--- config.mk ---
export PLATFORM = asap7
export DESIGN_NAME = expr_parser_flat
export DESIGN_NICKNAME = d
export VERILOG_FILES = /design/src/rtl/calc_pkg.sv /design/src/rtl/expr_parser_if.sv /design/src/rtl/expr_parser_dec_accum.sv /design/src/rtl/expr_parser.sv /design/src/flat_wrapper.sv
export SDC_FILE = /design/constraint.sdc
export NUM_CORES = 1
export LEC_CHECK = 0
export BUFFER_PORTS_ARGS = -buffer_cell BUFx2_ASAP7_75t_R
export CAP_MARGIN = 20
export CORE_MARGIN = 3
export CORE_UTILIZATION = 55
export CORNER = WC
export CTS_BUF_LIST = BUFx8_ASAP7_75t_R BUFx16f_ASAP7_75t_R
export DETAILED_ROUTE_END_ITERATION = 8
export PLACE_DENSITY = 0.71
export SLEW_MARGIN = 20
export SYNTH_ARGS = -nofsm -noshare
export SYNTH_HDL_FRONTEND = slang
export SYNTH_HIERARCHICAL = 1
export SYNTH_MINIMUM_KEEP_SIZE = 0
export SYNTH_SLANG_ARGS = --single-unit
export TNS_END_PERCENT = 50
--- constraint.sdc ---
# times in ps, capacitances in fF
create_clock -name clk -period 1920 [get_ports clk]
set_input_delay 192 -clock clk [delete_from_list [all_inputs] [get_ports clk]]
set_output_delay 192 -clock clk [all_outputs]
set_load 2 [all_outputs]
--- src/rtl/calc_pkg.sv ---
// ============================================================================
// calc_pkg : shared FSM state, ASCII character and ALU encoding constants
// Rev 1.0  : initial release
// ============================================================================
`default_nettype none

package calc_pkg;

  typedef enum logic [2:0] {
    IDLE = 3'd0,
    OPA  = 3'd1,
    OPB  = 3'd2,
    DONE = 3'd3,
    ERR  = 3'd4
  } state_e;

  localparam logic [7:0] CH_PLUS  = 8'h2B;
  localparam logic [7:0] CH_MINUS = 8'h2D;
  localparam logic [7:0] CH_EQ    = 8'h3D;
  localparam logic [7:0] CH_SPACE = 8'h20;
  localparam logic [7:0] CH_CLR   = 8'h43;
  localparam logic [7:0] CH_ESC   = 8'h1B;

  localparam logic OP_ADD      = 1'b0;
  localparam logic OP_SUB      = 1'b1;
  localparam logic DT_UNSIGNED = 1'b0;
  localparam logic DT_SIGNED   = 1'b1;

  function automatic logic is_digit(input logic [7:0] c);
    return (c >= 8'h30) && (c <= 8'h39);
  endfunction

endpackage

`default_nettype wire

--- src/rtl/expr_parser_if.sv ---
// ============================================================================
// expr_parser_if : character stream in, ALU operand/control bundle out
// Optional echo signals exist only when PARSER_ECHO_EN is defined.
// Rev 1.0        : initial release
// ============================================================================
`default_nettype none

interface expr_parser_if #(
  parameter int W = 32
);
  logic [7:0]   char_in;
  logic         char_valid;
  logic         char_ready;
  logic         alu_done;
  logic [W-1:0] a;
  logic [W-1:0] b;
  logic         operator;
  logic         data_type;
  logic         parser_done;
  logic         parse_err;
`ifdef PARSER_ECHO_EN
  logic [7:0]   echo_char;
  logic         echo_valid;
`endif

  // Parser side
  modport slave (
    input  char_in, char_valid, alu_done,
`ifdef PARSER_ECHO_EN
    output echo_char, echo_valid,
`endif
    output char_ready, a, b, operator, data_type, parser_done, parse_err
  );

  // Character source / ALU side
  modport master (
    output char_in, char_valid, alu_done,
`ifdef PARSER_ECHO_EN
    input  echo_char, echo_valid,
`endif
    input  char_ready, a, b, operator, data_type, parser_done, parse_err
  );

endinterface

`default_nettype wire

--- src/rtl/expr_parser_dec_accum.sv ---
// ============================================================================
// dec_accum : decimal operand accumulator with digit counter and
//             look-ahead overflow flag for the digit currently offered
// Rev 1.0   : initial release
// ============================================================================
`default_nettype none

module dec_accum #(
  parameter int W          = 32,
  parameter int MAX_DIGITS = 10
) (
  input  wire logic         clk,
  input  wire logic         n_rst,
  input  wire logic         clr_i,
  input  wire logic         load_i,
  input  wire logic         step_i,
  input  wire logic [3:0]   digit_i,
  output logic [W-1:0]      acc_o,
  output logic              has_digit_o,
  output logic              ovf_o
);

  localparam int CW = $clog2(MAX_DIGITS + 1);

  logic [W-1:0]  acc_q, acc_d;
  logic [CW-1:0] ndig_q, ndig_d;
  logic [W+3:0]  prod_w;

  // Ten times a W-bit value plus a digit always fits in W+4 bits
  assign prod_w = ({4'b0000, acc_q} * (W+4)'(10)) + (W+4)'(digit_i);

  assign ovf_o       = (prod_w[W+3:W] != 4'b0000) || (ndig_q == CW'(MAX_DIGITS));
  assign has_digit_o = (ndig_q != '0);
  assign acc_o       = acc_q;

  always_comb begin
    acc_d  = acc_q;
    ndig_d = ndig_q;
    if (clr_i) begin
      acc_d  = '0;
      ndig_d = '0;
    end else if (load_i) begin
      acc_d  = W'(digit_i);
      ndig_d = CW'(1);
    end else if (step_i) begin
      acc_d  = prod_w[W-1:0];
      ndig_d = ndig_q + CW'(1);
    end
  end

  always_ff @(posedge clk or negedge n_rst) begin
    if (!n_rst) begin
      acc_q  <= '0;
      ndig_q <= '0;
    end else begin
      acc_q  <= acc_d;
      ndig_q <= ndig_d;
    end
  end

endmodule

`default_nettype wire

--- src/rtl/expr_parser.sv ---
// ============================================================================
// expr_parser : parses "A op B =" from an ASCII stream into ALU operands
// Optional PARSER_ECHO_EN adds a one-cycle-delayed echo of accepted characters.
// Rev 1.0     : initial release
// ============================================================================
`default_nettype none

module expr_parser
  import calc_pkg::*;
#(
  parameter int W          = 32,
  parameter int MAX_DIGITS = 10
) (
  input  wire logic     clk,
  input  wire logic     n_rst,
  expr_parser_if.slave  bus
);

  localparam logic [W-1:0] HALF = {1'b1, {(W-1){1'b0}}};

  state_e       state_q, state_d;
  logic         sign_a_q, sign_a_d, sign_b_q, sign_b_d;
  logic         op_pend_q, op_pend_d;
  logic [W-1:0] a_q, b_q;
  logic         op_q, dt_q;

  logic         accept_w, is_clr_w, is_space_w, is_dig_w;
  logic [7:0]   ch_w;
  logic         clr_acc_w, ld_a_w, st_a_w, st_b_w, latch_w;
  logic [W-1:0] acc_a_w, acc_b_w;
  logic         has_a_w, has_b_w, ovf_a_w, ovf_b_w;
  logic         dt_w, ok_a_w, ok_b_w, range_ok_w;

  assign ch_w       = bus.char_in;
  assign accept_w   = bus.char_valid && bus.char_ready;
  assign is_clr_w   = (ch_w == CH_CLR) || (ch_w == CH_ESC);
  assign is_space_w = (ch_w == CH_SPACE);
  assign is_dig_w   = is_digit(ch_w);

  dec_accum #(.W(W), .MAX_DIGITS(MAX_DIGITS)) u_acc_a (
    .clk         (clk),
    .n_rst       (n_rst),
    .clr_i       (clr_acc_w),
    .load_i      (ld_a_w),
    .step_i      (st_a_w),
    .digit_i     (ch_w[3:0]),
    .acc_o       (acc_a_w),
    .has_digit_o (has_a_w),
    .ovf_o       (ovf_a_w)
  );

  dec_accum #(.W(W), .MAX_DIGITS(MAX_DIGITS)) u_acc_b (
    .clk         (clk),
    .n_rst       (n_rst),
    .clr_i       (clr_acc_w),
    .load_i      (1'b0),
    .step_i      (st_b_w),
    .digit_i     (ch_w[3:0]),
    .acc_o       (acc_b_w),
    .has_digit_o (has_b_w),
    .ovf_o       (ovf_b_w)
  );

  // Range limits only apply once either operand is signed
  assign dt_w       = sign_a_q | sign_b_q;
  assign ok_a_w     = sign_a_q ? (acc_a_w <= HALF) : (acc_a_w < HALF);
  assign ok_b_w     = sign_b_q ? (acc_b_w <= HALF) : (acc_b_w < HALF);
  assign range_ok_w = !dt_w || (ok_a_w && ok_b_w);

  always_comb begin
    state_d   = state_q;
    sign_a_d  = sign_a_q;
    sign_b_d  = sign_b_q;
    op_pend_d = op_pend_q;
    ld_a_w    = 1'b0;
    st_a_w    = 1'b0;
    st_b_w    = 1'b0;
    latch_w   = 1'b0;

    if (accept_w) begin
      if (is_clr_w) begin
        state_d = IDLE;
      end else if (!is_space_w) begin
        unique case (state_q)
          IDLE: begin
            if (ch_w == CH_MINUS) begin
              sign_a_d = 1'b1;
              state_d  = OPA;
            end else if (is_dig_w) begin
              ld_a_w  = 1'b1;
              state_d = OPA;
            end else begin
              state_d = ERR;
            end
          end
          OPA: begin
            if (is_dig_w) begin
              if (ovf_a_w) state_d = ERR;
              else         st_a_w  = 1'b1;
            end else if (((ch_w == CH_PLUS) || (ch_w == CH_MINUS)) && has_a_w) begin
              op_pend_d = (ch_w == CH_MINUS) ? OP_SUB : OP_ADD;
              state_d   = OPB;
            end else begin
              state_d = ERR;
            end
          end
          OPB: begin
            if (is_dig_w) begin
              if (ovf_b_w) state_d = ERR;
              else         st_b_w  = 1'b1;
            end else if ((ch_w == CH_MINUS) && !has_b_w && !sign_b_q) begin
              sign_b_d = 1'b1;
            end else if ((ch_w == CH_EQ) && has_b_w) begin
              if (range_ok_w) begin
                latch_w = 1'b1;
                state_d = DONE;
              end else begin
                state_d = ERR;
              end
            end else begin
              state_d = ERR;
            end
          end
          ERR: begin
            if (ch_w == CH_EQ) state_d = IDLE;
          end
          default: ;
        endcase
      end
    end

    if ((state_q == DONE) && bus.alu_done) state_d = IDLE;

    if (state_d == IDLE) begin
      sign_a_d = 1'b0;
      sign_b_d = 1'b0;
    end
  end

  assign clr_acc_w = (state_d == IDLE);

  always_ff @(posedge clk or negedge n_rst) begin
    if (!n_rst) begin
      state_q   <= IDLE;
      sign_a_q  <= 1'b0;
      sign_b_q  <= 1'b0;
      op_pend_q <= OP_ADD;
      a_q       <= '0;
      b_q       <= '0;
      op_q      <= OP_ADD;
      dt_q      <= DT_UNSIGNED;
    end else begin
      state_q   <= state_d;
      sign_a_q  <= sign_a_d;
      sign_b_q  <= sign_b_d;
      op_pend_q <= op_pend_d;
      if (latch_w) begin
        a_q  <= sign_a_q ? -acc_a_w : acc_a_w;
        b_q  <= sign_b_q ? -acc_b_w : acc_b_w;
        op_q <= op_pend_q;
        dt_q <= dt_w ? DT_SIGNED : DT_UNSIGNED;
      end
    end
  end

  assign bus.a           = a_q;
  assign bus.b           = b_q;
  assign bus.operator    = op_q;
  assign bus.data_type   = dt_q;
  assign bus.parser_done = (state_q == DONE);
  assign bus.parse_err   = (state_q == ERR);
  assign bus.char_ready  = (state_q != DONE);

`ifdef PARSER_ECHO_EN
  logic [7:0] echo_char_q;
  logic       echo_valid_q;

  always_ff @(posedge clk or negedge n_rst) begin
    if (!n_rst) begin
      echo_char_q  <= 8'h00;
      echo_valid_q <= 1'b0;
    end else begin
      echo_valid_q <= accept_w && (state_q != ERR);
      if (accept_w && (state_q != ERR)) echo_char_q <= ch_w;
    end
  end

  assign bus.echo_char  = echo_char_q;
  assign bus.echo_valid = echo_valid_q;
`endif

endmodule

`default_nettype wire

--- src/flat_wrapper.sv ---
// flat-port wrapper written by rule: the top's interface ports become plain ports
module expr_parser_flat import calc_pkg::*;
#(
  parameter int W          = 32,
  parameter int MAX_DIGITS = 10
)
  (clk, n_rst, bus_char_in, bus_char_valid, bus_alu_done, bus_char_ready, bus_a, bus_b, bus_operator, bus_data_type, bus_parser_done, bus_parse_err);
  expr_parser_if #(.W(W)) bus_i ();
  input  wire logic clk;
  input  wire logic n_rst;
  input wire logic [$bits(bus_i.char_in)-1:0] bus_char_in;
  input wire logic [$bits(bus_i.char_valid)-1:0] bus_char_valid;
  input wire logic [$bits(bus_i.alu_done)-1:0] bus_alu_done;
  output wire logic [$bits(bus_i.char_ready)-1:0] bus_char_ready;
  output wire logic [$bits(bus_i.a)-1:0] bus_a;
  output wire logic [$bits(bus_i.b)-1:0] bus_b;
  output wire logic [$bits(bus_i.operator)-1:0] bus_operator;
  output wire logic [$bits(bus_i.data_type)-1:0] bus_data_type;
  output wire logic [$bits(bus_i.parser_done)-1:0] bus_parser_done;
  output wire logic [$bits(bus_i.parse_err)-1:0] bus_parse_err;
  assign bus_i.char_in = bus_char_in;
  assign bus_i.char_valid = bus_char_valid;
  assign bus_i.alu_done = bus_alu_done;
  assign bus_char_ready = bus_i.char_ready;
  assign bus_a = bus_i.a;
  assign bus_b = bus_i.b;
  assign bus_operator = bus_i.operator;
  assign bus_data_type = bus_i.data_type;
  assign bus_parser_done = bus_i.parser_done;
  assign bus_parse_err = bus_i.parse_err;
  expr_parser #(.W(W), .MAX_DIGITS(MAX_DIGITS)) u_core (.clk(clk), .n_rst(n_rst), .bus(bus_i));
endmodule
==> impl_metrics.toml, run 1 <==
[cts]
cts_tree = "done"
clockBufferDepth = 2
post-cts-setup-buffer-count = 0
cts-htree-levels = 4
clock_latency_ps = 120
numCtsBuffers = 17
postCtsResizedCells = 0
clk_pin_slew_worst_paths_ps = 19
cts_root_buf = "BUFx8"
cts.sinks = 144
cts_hold_buf = 0

[grt]
grt_max_degree = 74
grt_overflow = 0
first_global_vias = 17900
grt_pass1_wl_um = 9310
grt.total_usage = 0.0891

[logic_synthesis]
yosysTopAreaCell = "DFFASRHQNx1"
yosys_warnings = 35
synth.distinct_cells = 56
synth_ff_type = "DFFASRHQNx1"
async_flop_share = 1.00
avgSynthCellArea_um2 = 0.120
synth_cells = 2218
ys_ff_latch = 144
netlist_top_cells_area = "DFFASRHQNx1, XNOR2x2, NAND2x1"
synth_top_area_share = 0.205
ys_seq_area_frac = 0.205
post_synth_instance_area_um2 = 266

[cells_and_area]
drive_above_1_share = 0.350
diodes = 0
multi_input_comb_area_um2 = 188
layout.nets = 2339
seq_area_um2 = 54.6
nFillCells = 2663
syn_to_final_growth_pct = 4.45

[routing]
drc_errors = 0
totalWireLength_um = 6000
drt-initial-drc-count = 567
vias_per_cell = 8.03
wl_per_cell_um = 2.41
vias = 20000
final_antenna_net_count = 0
dr_wl_m4_um = 448
wl_m3_um = 3300
drt_first_pass_iters = 6
routedLengthm2_um = 2110

[setup_path]
crit_type = "reg -> reg"
r2r_slack_ps = 218
cp_common_cell = "OAI21x1"
slowest_stage = "DFFASRHQNx1"
crit_required_ps = 1995
crit_start = "u_core/u_acc_b/acc_o[1]"
crit_fanout = 15
slowest_delay_ps = 150
endpoint_kind = "flop"
cp.arrival_ps = 1777
r2r_start = "u_core/u_acc_b/acc_o[1]"
r2r_end = "u_core/u_acc_b/acc_o[12]"
rr_worst_depth = 28
cp-start-kind = "flop"

[power_and_ir_drop]
leakage_nw = 3910
power.density_nw_per_um2 = 763
vdd_drop_max_uv = 575

[sta]
layout_min_cycle_time_ps = 1702
setup_viol = 0
period_share = 0.887
tightest_slew_ps = 239
finalSetupTns_ps = 0
holdWs_ps = 95.8
hold_viol = 0
finClkSkew_ps = 10.9
rsz0062_at_grt = "false"
drv_slew = 0
fmax_mhz = 587
slew_headroom = 0.255

[floorplan]
die_area_um2 = 784
coreArea_um2 = 474
pin_count = 81
num_rows = 80
die_w_um = 28
initial_core_util = 0.562
die-height_um = 28

[min_path]
hold_path.class = "in -> async"

[flow_run]
max_cap_viol_count = 0

[placement]
routabilityCongestion = 0.602
dp_hpwl_um = 4650
io_buffers = 80

[outcome]
status = "complete, no violations"
[cell usage after synthesis, drive strengths merged, types with 65 or more instances]
library cell  instances
OA21                122
AND3                112
OR3                 137
NOR2                 78
NAND2               223
XOR2                 98
BUF                 161
DFFASRHQN           144
AND2                105
XNOR2               177
AO21                155
INV                 223
OAI21                65
[report_power, final]
| group | internal [W] | total, W | switching, W |
|---|---|---|---|
| Sequential | 0.0000526 | 0.0000590 | 0.00000603 |
| Combinational | 0.0000272 | 0.0000696 | 0.0000389 |
| Clock | 0.0000493 | 0.0000835 | 0.0000340 |
| Total | 0.000129 | 0.000212 | 0.0000789 |
[worst max-delay path: cells and delay by family, from the launching register on]
kind,cells,cell delay (ps)
AOI/OAI and AO/OA,6,210
xor gates and xnor gates,5,267
adders and majority gates,1,57
buffers and inverters,2,107
DFF,1,150
and+or+nand+nor,14,856
[sequential cells by signal, indices dropped and copies added (netlist names)]
signal and flops:
u_core/sign_b_q 1, u_core/u_acc_a/ndig_q 4, u_core/bus.a 32, u_core/state_q 3, u_core/op_pend_q 1, u_core/u_acc_b/acc_o 32
u_core/bus.data_type 1, u_core/bus.operator 1, u_core/u_acc_b/ndig_q 4, u_core/bus.b 32, u_core/sign_a_q 1, u_core/u_acc_a/acc_o 32
[stage by stage]
stage | worst slack, ps | util | area (um^2) | cells | total power (W)
final | 218 | 0.587 | 278 | 2493 | 0.000212
after global routing | 164 | 0.587 | 278 | 2493 | 0.000219
after CTS | 226 | 0.586 | 278 | 2491 | 0.000213
after detailed placement | 235 | 0.572 | 271 | 2460 | 0.000129
after global placement | 266 | 0.572 | 271 | 2458 | 0.000128
after floorplan | 422 | - | 273 | 2364 | 0.000122
[kinds of logic (layout without fill, tap and decap cells)]
kind of cell    count (synthesis)  after routing  synth area share
flops                         144            144             0.205
simple gates                  845            845             0.296
other cells                     4            150          0.000657
xor+xnor                      275            275             0.166
fa+ha+maj                      31             31            0.0169
compound gates                535            535             0.226
buf+inv                       384            353            0.0884
[worst max-delay path by stage]
stage / end / slack (ps) / depth (start not counted)
global placement: u_core/u_acc_b/acc_o[12] / 266 / 28
detailed placement: u_core/u_acc_b/acc_o[12] / 235 / 28
global route: u_core/u_acc_b/acc_o[12] / 164 / 28
CTS: u_core/u_acc_b/acc_o[12] / 226 / 28
floorplan: u_core/u_acc_b/acc_o[13] / 422 / 29
finish: u_core/u_acc_b/acc_o[12] / 218 / 28
[placed cells by master, fill, tap and decap left out, types with 78 or more instances in the layout]
| cell | netlist | final |
|---|---|---|
| XNOR2x2 | 170 | 170 |
| DFFASRHQNx1 | 144 | 144 |
| TIEHIx1 | 3 | 144 |
| BUFx2 | 121 | 92 |
| AND2x2 | 105 | 105 |
| XOR2x2 | 93 | 93 |
| NAND2x1 | 223 | 223 |
| AO21x1 | 153 | 153 |
| AND3x1 | 108 | 108 |
| OA21x2 | 122 | 122 |
| INVx1 | 209 | 209 |
| OR3x1 | 137 | 137 |
| NOR2x1 | 78 | 78 |
[layer usage]
metal,global-route usage,up-vias,share of wire
M1,-,7587,-
M2,0.187,11200,0.35
M3,0.203,1060,0.55
M4,0.0179,127,0.075
M5,0.0196,0,0.024
M6,0,0,0
M7,0,-,0
[cell type report]
cell class              instances  area share
repair buffers                 99      0.0276
clock inverters                14     0.00482
tie cells                     150      0.0236
well taps                     160      0.0168
inverters                     223      0.0360
clock buffers                  17      0.0191
multi-input cells            1686       0.676
flip-flops and latches        144       0.196
No activity file was read; power rests on OpenSTA's default activity.
==> run 2: changes to the inputs <==
==> constraint.sdc (replaced) <==
# times in ps, capacitances in fF
create_clock -name clk -period 1910 [get_ports clk]
set_input_delay 191 -clock clk [delete_from_list [all_inputs] [get_ports clk]]
set_output_delay 191 -clock clk [all_outputs]
set_load 2 [all_outputs]
==> run 2 against run 1 <==
Effect of this change:
- first-iteration DRC count is 11% lower
- final cell count hardly changed
- routed wire length down 0.18%
- critical path type unchanged
- largest power group unchanged
==> impl_metrics.toml, run 2 (same netlist as run 1, synthesis figures left out) <==
[power_and_ir_drop]
p_sw_w = 0.0000807
pwr-share-comb = 0.322
pwr-share-seq = 0.274
internal_power_w = 0.000132
power.density_nw_per_um2 = 778
power_w = 0.000217
p_clk_frac = 0.404
switching_share = 0.372
leakage_nw = 3920
vdd_drop_max_uv = 584

[sta]
finClkSkew_ps = 12.6
slew_headroom = 0.240
period_share = 0.887
drv_slew = 0
rsz0062_at_grt = "false"
finalSetupTns_ps = 0
worst_slack_ps = 216
tightest_slew_ps = 243
fmax_mhz = 590
setup_viol = 0
layout_min_cycle_time_ps = 1694
hold_viol = 0

[cells_and_area]
fin_cells = 2494
stdcell_area_um2 = 279
final_cell_mix = "NAND2x1, INVx1, XNOR2x2, AO21x1"
final_common_cell = "NAND2x1"
syn_to_final_growth_pct = 4.62
drive_above_1_share = 0.350
multi_input_comb_area_um2 = 188
seq_area_um2 = 54.6
nFillCells = 2559
diodes = 0
layout.nets = 2339

[setup_path]
slowest_delay_ps = 152
cp_common_cell = "OAI21x1"
endpoint_kind = "flop"
cp-start-kind = "flop"
crit_buf_inv = 2
crit_required_ps = 1986
slowest_stage = "DFFASRHQNx1"
cp_top_family = "simple AND/OR/NAND/NOR gates"
crit_fanout = 15
crit_type = "reg -> reg"
cp.arrival_ps = 1770

[cts]
clockBufferDepth = 2
cts_root_buf = "BUFx8"
postCtsResizedCells = 0
numCtsBuffers = 17
clock_latency_ps = 121
cts_tree = "done"
post-cts-setup-buffer-count = 0
cts-htree-levels = 4
clk_pin_slew_worst_paths_ps = 20
cts.sinks = 144
cts_hold_buf = 0

[grt]
grt_pass1_wl_um = 9360
grt_max_degree = 74
grt_overflow = 0
grt.total_usage = 0.0894
first_global_vias = 18000

[floorplan]
num_rows = 80
pin_count = 81
die_area_um2 = 784
die_w_um = 28
die-height_um = 28
initial_core_util = 0.562
coreArea_um2 = 474

[placement]
placed_cell_area_um2 = 271
io_buffers = 80
dp.cells = 2460
dp_hpwl_um = 4640
routabilityCongestion = 0.601
dp_slack_ps = 233

[routing]
drc_errors = 0
totalWireLength_um = 5990
vias = 20100
vias_per_cell = 8.05
wl_per_cell_um = 2.40
final_antenna_net_count = 0
drt_first_pass_iters = 4
drt-initial-drc-count = 506

[flow_run]
max_cap_viol_count = 0

[min_path]
hold_path.class = "in -> async"

[outcome]
status = "complete, no violations"
-- run 2: worst reg2reg max path, delay by kind of cell, from the launching register on --
family	cells	stage delay, ps
buf+inv	2	108
compound gates	6	207
fa+ha+maj	1	58
xor+xnor	5	271
simple gates	14	855
flops	1	152
-- run 2: power by group through the flow --
stage                     Combinational [W]  Sequential [W]   Clock, W
final                             0.0000696       0.0000593  0.0000876
after CTS                         0.0000697       0.0000592  0.0000883
after floorplan                   0.0000660       0.0000564          0
after detailed placement          0.0000695       0.0000603          0
after global placement            0.0000690       0.0000601          0
after global routing              0.0000731       0.0000596  0.0000916
-- run 2: worst paths after layout --
path / from / endpoint / slack, ps / depth (start not counted)
worst max register to register: u_core/u_acc_b/acc_o[1] / u_core/u_acc_b/acc_o[12] / 216 / 28
worst max-delay path: u_core/u_acc_b/acc_o[1] / u_core/u_acc_b/acc_o[12] / 216 / 28
max in group asynchronous: n_rst / u_core/bus.a[9] / 1581 / 2
worst min-delay path: n_rst / u_core/bus.b[0] / 97 / 1
min in group clk: u_core/bus.b[22] / u_core/bus.b[22] / 102 / 2
worst min register to register: u_core/bus.b[22] / u_core/bus.b[22] / 102 / 2
-- run 2: metrics by stage --
stage,hold slack [ps],util
after floorplan,99.5,-
after global placement,103,0.572
after detailed placement,102,0.572
after CTS,94.4,0.587
after global routing,88.9,0.588
final,97.3,0.588
-- run 2: layout make-up --
cell class                      instances  area share
Sequential cell                       144       0.196
Inverter                              223      0.0360
Clock inverter                         14     0.00560
Timing Repair Buffer                   99      0.0277
Tap cell                              160      0.0168
Clock buffer                           18      0.0197
Multi-Input combinational cell       1686       0.675
Tie cell                              150      0.0236
-- run 2: layer usage --
metal | wire length (um) | GRT usage | up-vias
M5 | 169 | 0.0207 | 0
M4 | 463 | 0.0197 | 129
M2 | 2090 | 0.187 | 11300
M3 | 3260 | 0.201 | 1087
M1 | - | - | 7593
M6 | 0 | 0 | 0
M7 | 0 | 0 | -
==> run 3: changes to the inputs <==
--- a/config.mk
+++ b/config.mk
@@ -11,7 +11,9 @@
 export CORE_UTILIZATION = 55
 export CORNER = WC
 export CTS_BUF_LIST = BUFx8_ASAP7_75t_R BUFx16f_ASAP7_75t_R
+export CTS_CLUSTER_SIZE = 30
 export DETAILED_ROUTE_END_ITERATION = 8
+export MAX_ROUTING_LAYER = M5
 export PLACE_DENSITY = 0.71
 export SLEW_MARGIN = 20
 export SYNTH_ARGS = -nofsm -noshare
==> run 3 against run 2 <==
Effect of this change:
- utilization grew 0.18 points
- sequential power is essentially flat
- clock-buffer cell count down 1
- register-to-register slack improved by 5 ps
- total power up 1.2%
- first-iteration DRC count decreased by 11%
- sequential share of layout area fell by 0.059 points
- worst setup slack better by 4.6 ps
- routed wire length decreased by 0.37%
- critical endpoint unchanged
- largest cell class unchanged
- largest power group unchanged
==> impl_metrics.toml, run 3 (same netlist as run 1, synthesis figures left out) <==
[outcome]
status = "complete, no violations"

[routing]
drt-initial-drc-count = 451
routedLengthm2_um = 2150
wl_m3_um = 3320
dr_wl_m4_um = 393
drt_first_pass_iters = 4
totalWireLength_um = 5970
top_layer = "M5"
final_antenna_net_count = 0
vias_per_cell = 7.96
vias = 19800
wl_per_cell_um = 2.39
drc_errors = 0

[sta]
finClkSkew_ps = 10.2
tightest_slew_ps = 239
period_share = 0.884
drv_slew = 0
layout_min_cycle_time_ps = 1689
fmax_mhz = 592
setup_viol = 0
slew_headroom = 0.253
hold_viol = 0
rsz0062_at_grt = "false"
finalSetupTns_ps = 0

[cts]
cts_tree = "done"
clockBufferDepth = 2
cts-htree-levels = 4
cts.sinks = 144
cts_hold_buf = 0
numCtsBuffers = 17
clock_latency_ps = 118
post-cts-setup-buffer-count = 0
clk_pin_slew_worst_paths_ps = 21
cts_root_buf = "BUFx8"
postCtsResizedCells = 0

[grt]
first_global_vias = 17900
grt_max_degree = 74
grt.total_usage = 0.115
grt_overflow = 0
grt_pass1_wl_um = 9280

[setup_path]
endpoint_kind = "flop"
crit_required_ps = 1984
cp-start-kind = "flop"
cp_common_cell = "OAI21x1"
crit_fanout = 15
cp.arrival_ps = 1763
slowest_stage = "DFFASRHQNx1"
crit_type = "reg -> reg"
slowest_delay_ps = 152

[cells_and_area]
multi_input_comb_area_um2 = 188
diodes = 0
utilization = 0.590
final_common_cell = "NAND2x1"
seq_area_um2 = 54.6
layout.nets = 2339
syn_to_final_growth_pct = 4.94
drive_above_1_share = 0.350
final_cell_mix = "NAND2x1, INVx1, XNOR2x2, AO21x1"
nFillCells = 2645

[power_and_ir_drop]
power.density_nw_per_um2 = 785
leakage_nw = 3930
p_clk_frac = 0.410
pwr-share-comb = 0.319
switching_share = 0.381
pwr-share-seq = 0.270
vdd_drop_max_uv = 648
p_sw_w = 0.0000835
internal_power_w = 0.000132

[floorplan]
die-height_um = 28
die_w_um = 28
num_rows = 80
coreArea_um2 = 474
die_area_um2 = 784
pin_count = 81
initial_core_util = 0.562

[placement]
io_buffers = 80
dp_hpwl_um = 4620
routabilityCongestion = 0.668

[min_path]
hold_path.class = "in -> async"

[flow_run]
max_cap_viol_count = 0
-- run 3: layout make-up --
type	count	area share
clock buffers	17	0.0190
tie cells	150	0.0235
multi-input cells	1686	0.673
clock inverters	15	0.00924
repair buffers	99	0.0277
flip-flops and latches	144	0.195
well taps	160	0.0167
inverters	223	0.0359
-- run 3: critical path, delay by kind of cell, from the launching register on --
family          cells  cell delay, ps
buf+inv             2             105
flops               1             152
xor+xnor            5             268
fa+ha+maj           1              59
simple gates       14             847
compound gates      6             207
-- run 3: metal layers --
layer  vias to the layer above  global-route usage
M6                           0                   -
M7                           -                   -
M2                       11200               0.187
M3                         983               0.204
M1                        7592                   -
M4                         118              0.0150
M5                           0              0.0165
-- run 3: power groups by stage --
| stage | logic (W) | clock network, W | registers, W |
|---|---|---|---|
| final | 0.0000700 | 0.0000900 | 0.0000593 |
| after detailed placement | 0.0000696 | 0 | 0.0000602 |
| after global routing | 0.0000732 | 0.0000939 | 0.0000595 |
| after floorplan | 0.0000660 | 0 | 0.0000564 |
| after global placement | 0.0000690 | 0 | 0.0000601 |
| after CTS | 0.0000698 | 0.0000911 | 0.0000592 |
-- run 3: stage by stage --
step / setup slack [ps] / instance area (um^2) / total power [W] / hold slack [ps] / std cells
after global routing: 166 / 279 / 0.000227 / 93.6 / 2494
final: 221 / 279 / 0.000219 / 94.9 / 2494
after CTS: 221 / 279 / 0.000220 / 92.2 / 2492
after floorplan: 412 / 273 / 0.000122 / 99.5 / 2364
after global placement: 256 / 271 / 0.000129 / 103 / 2458
after detailed placement: 231 / 271 / 0.000130 / 102 / 2460
-- run 3: path summary, 6_finish.rpt --
kind	start	end	slack [ps]	cells after the start
worst max register to register	u_core/u_acc_b/acc_o[1]	u_core/u_acc_b/acc_o[12]	221	28
worst max-delay path	u_core/u_acc_b/acc_o[1]	u_core/u_acc_b/acc_o[12]	221	28
max in group asynchronous	n_rst	u_core/bus.a[8]	1584	2
worst min-delay path	n_rst	u_core/bus.b[17]	95	1
worst min register to register	u_core/bus.b[22]	u_core/bus.b[22]	103	2
min in group clk	u_core/bus.b[22]	u_core/bus.b[22]	103	2
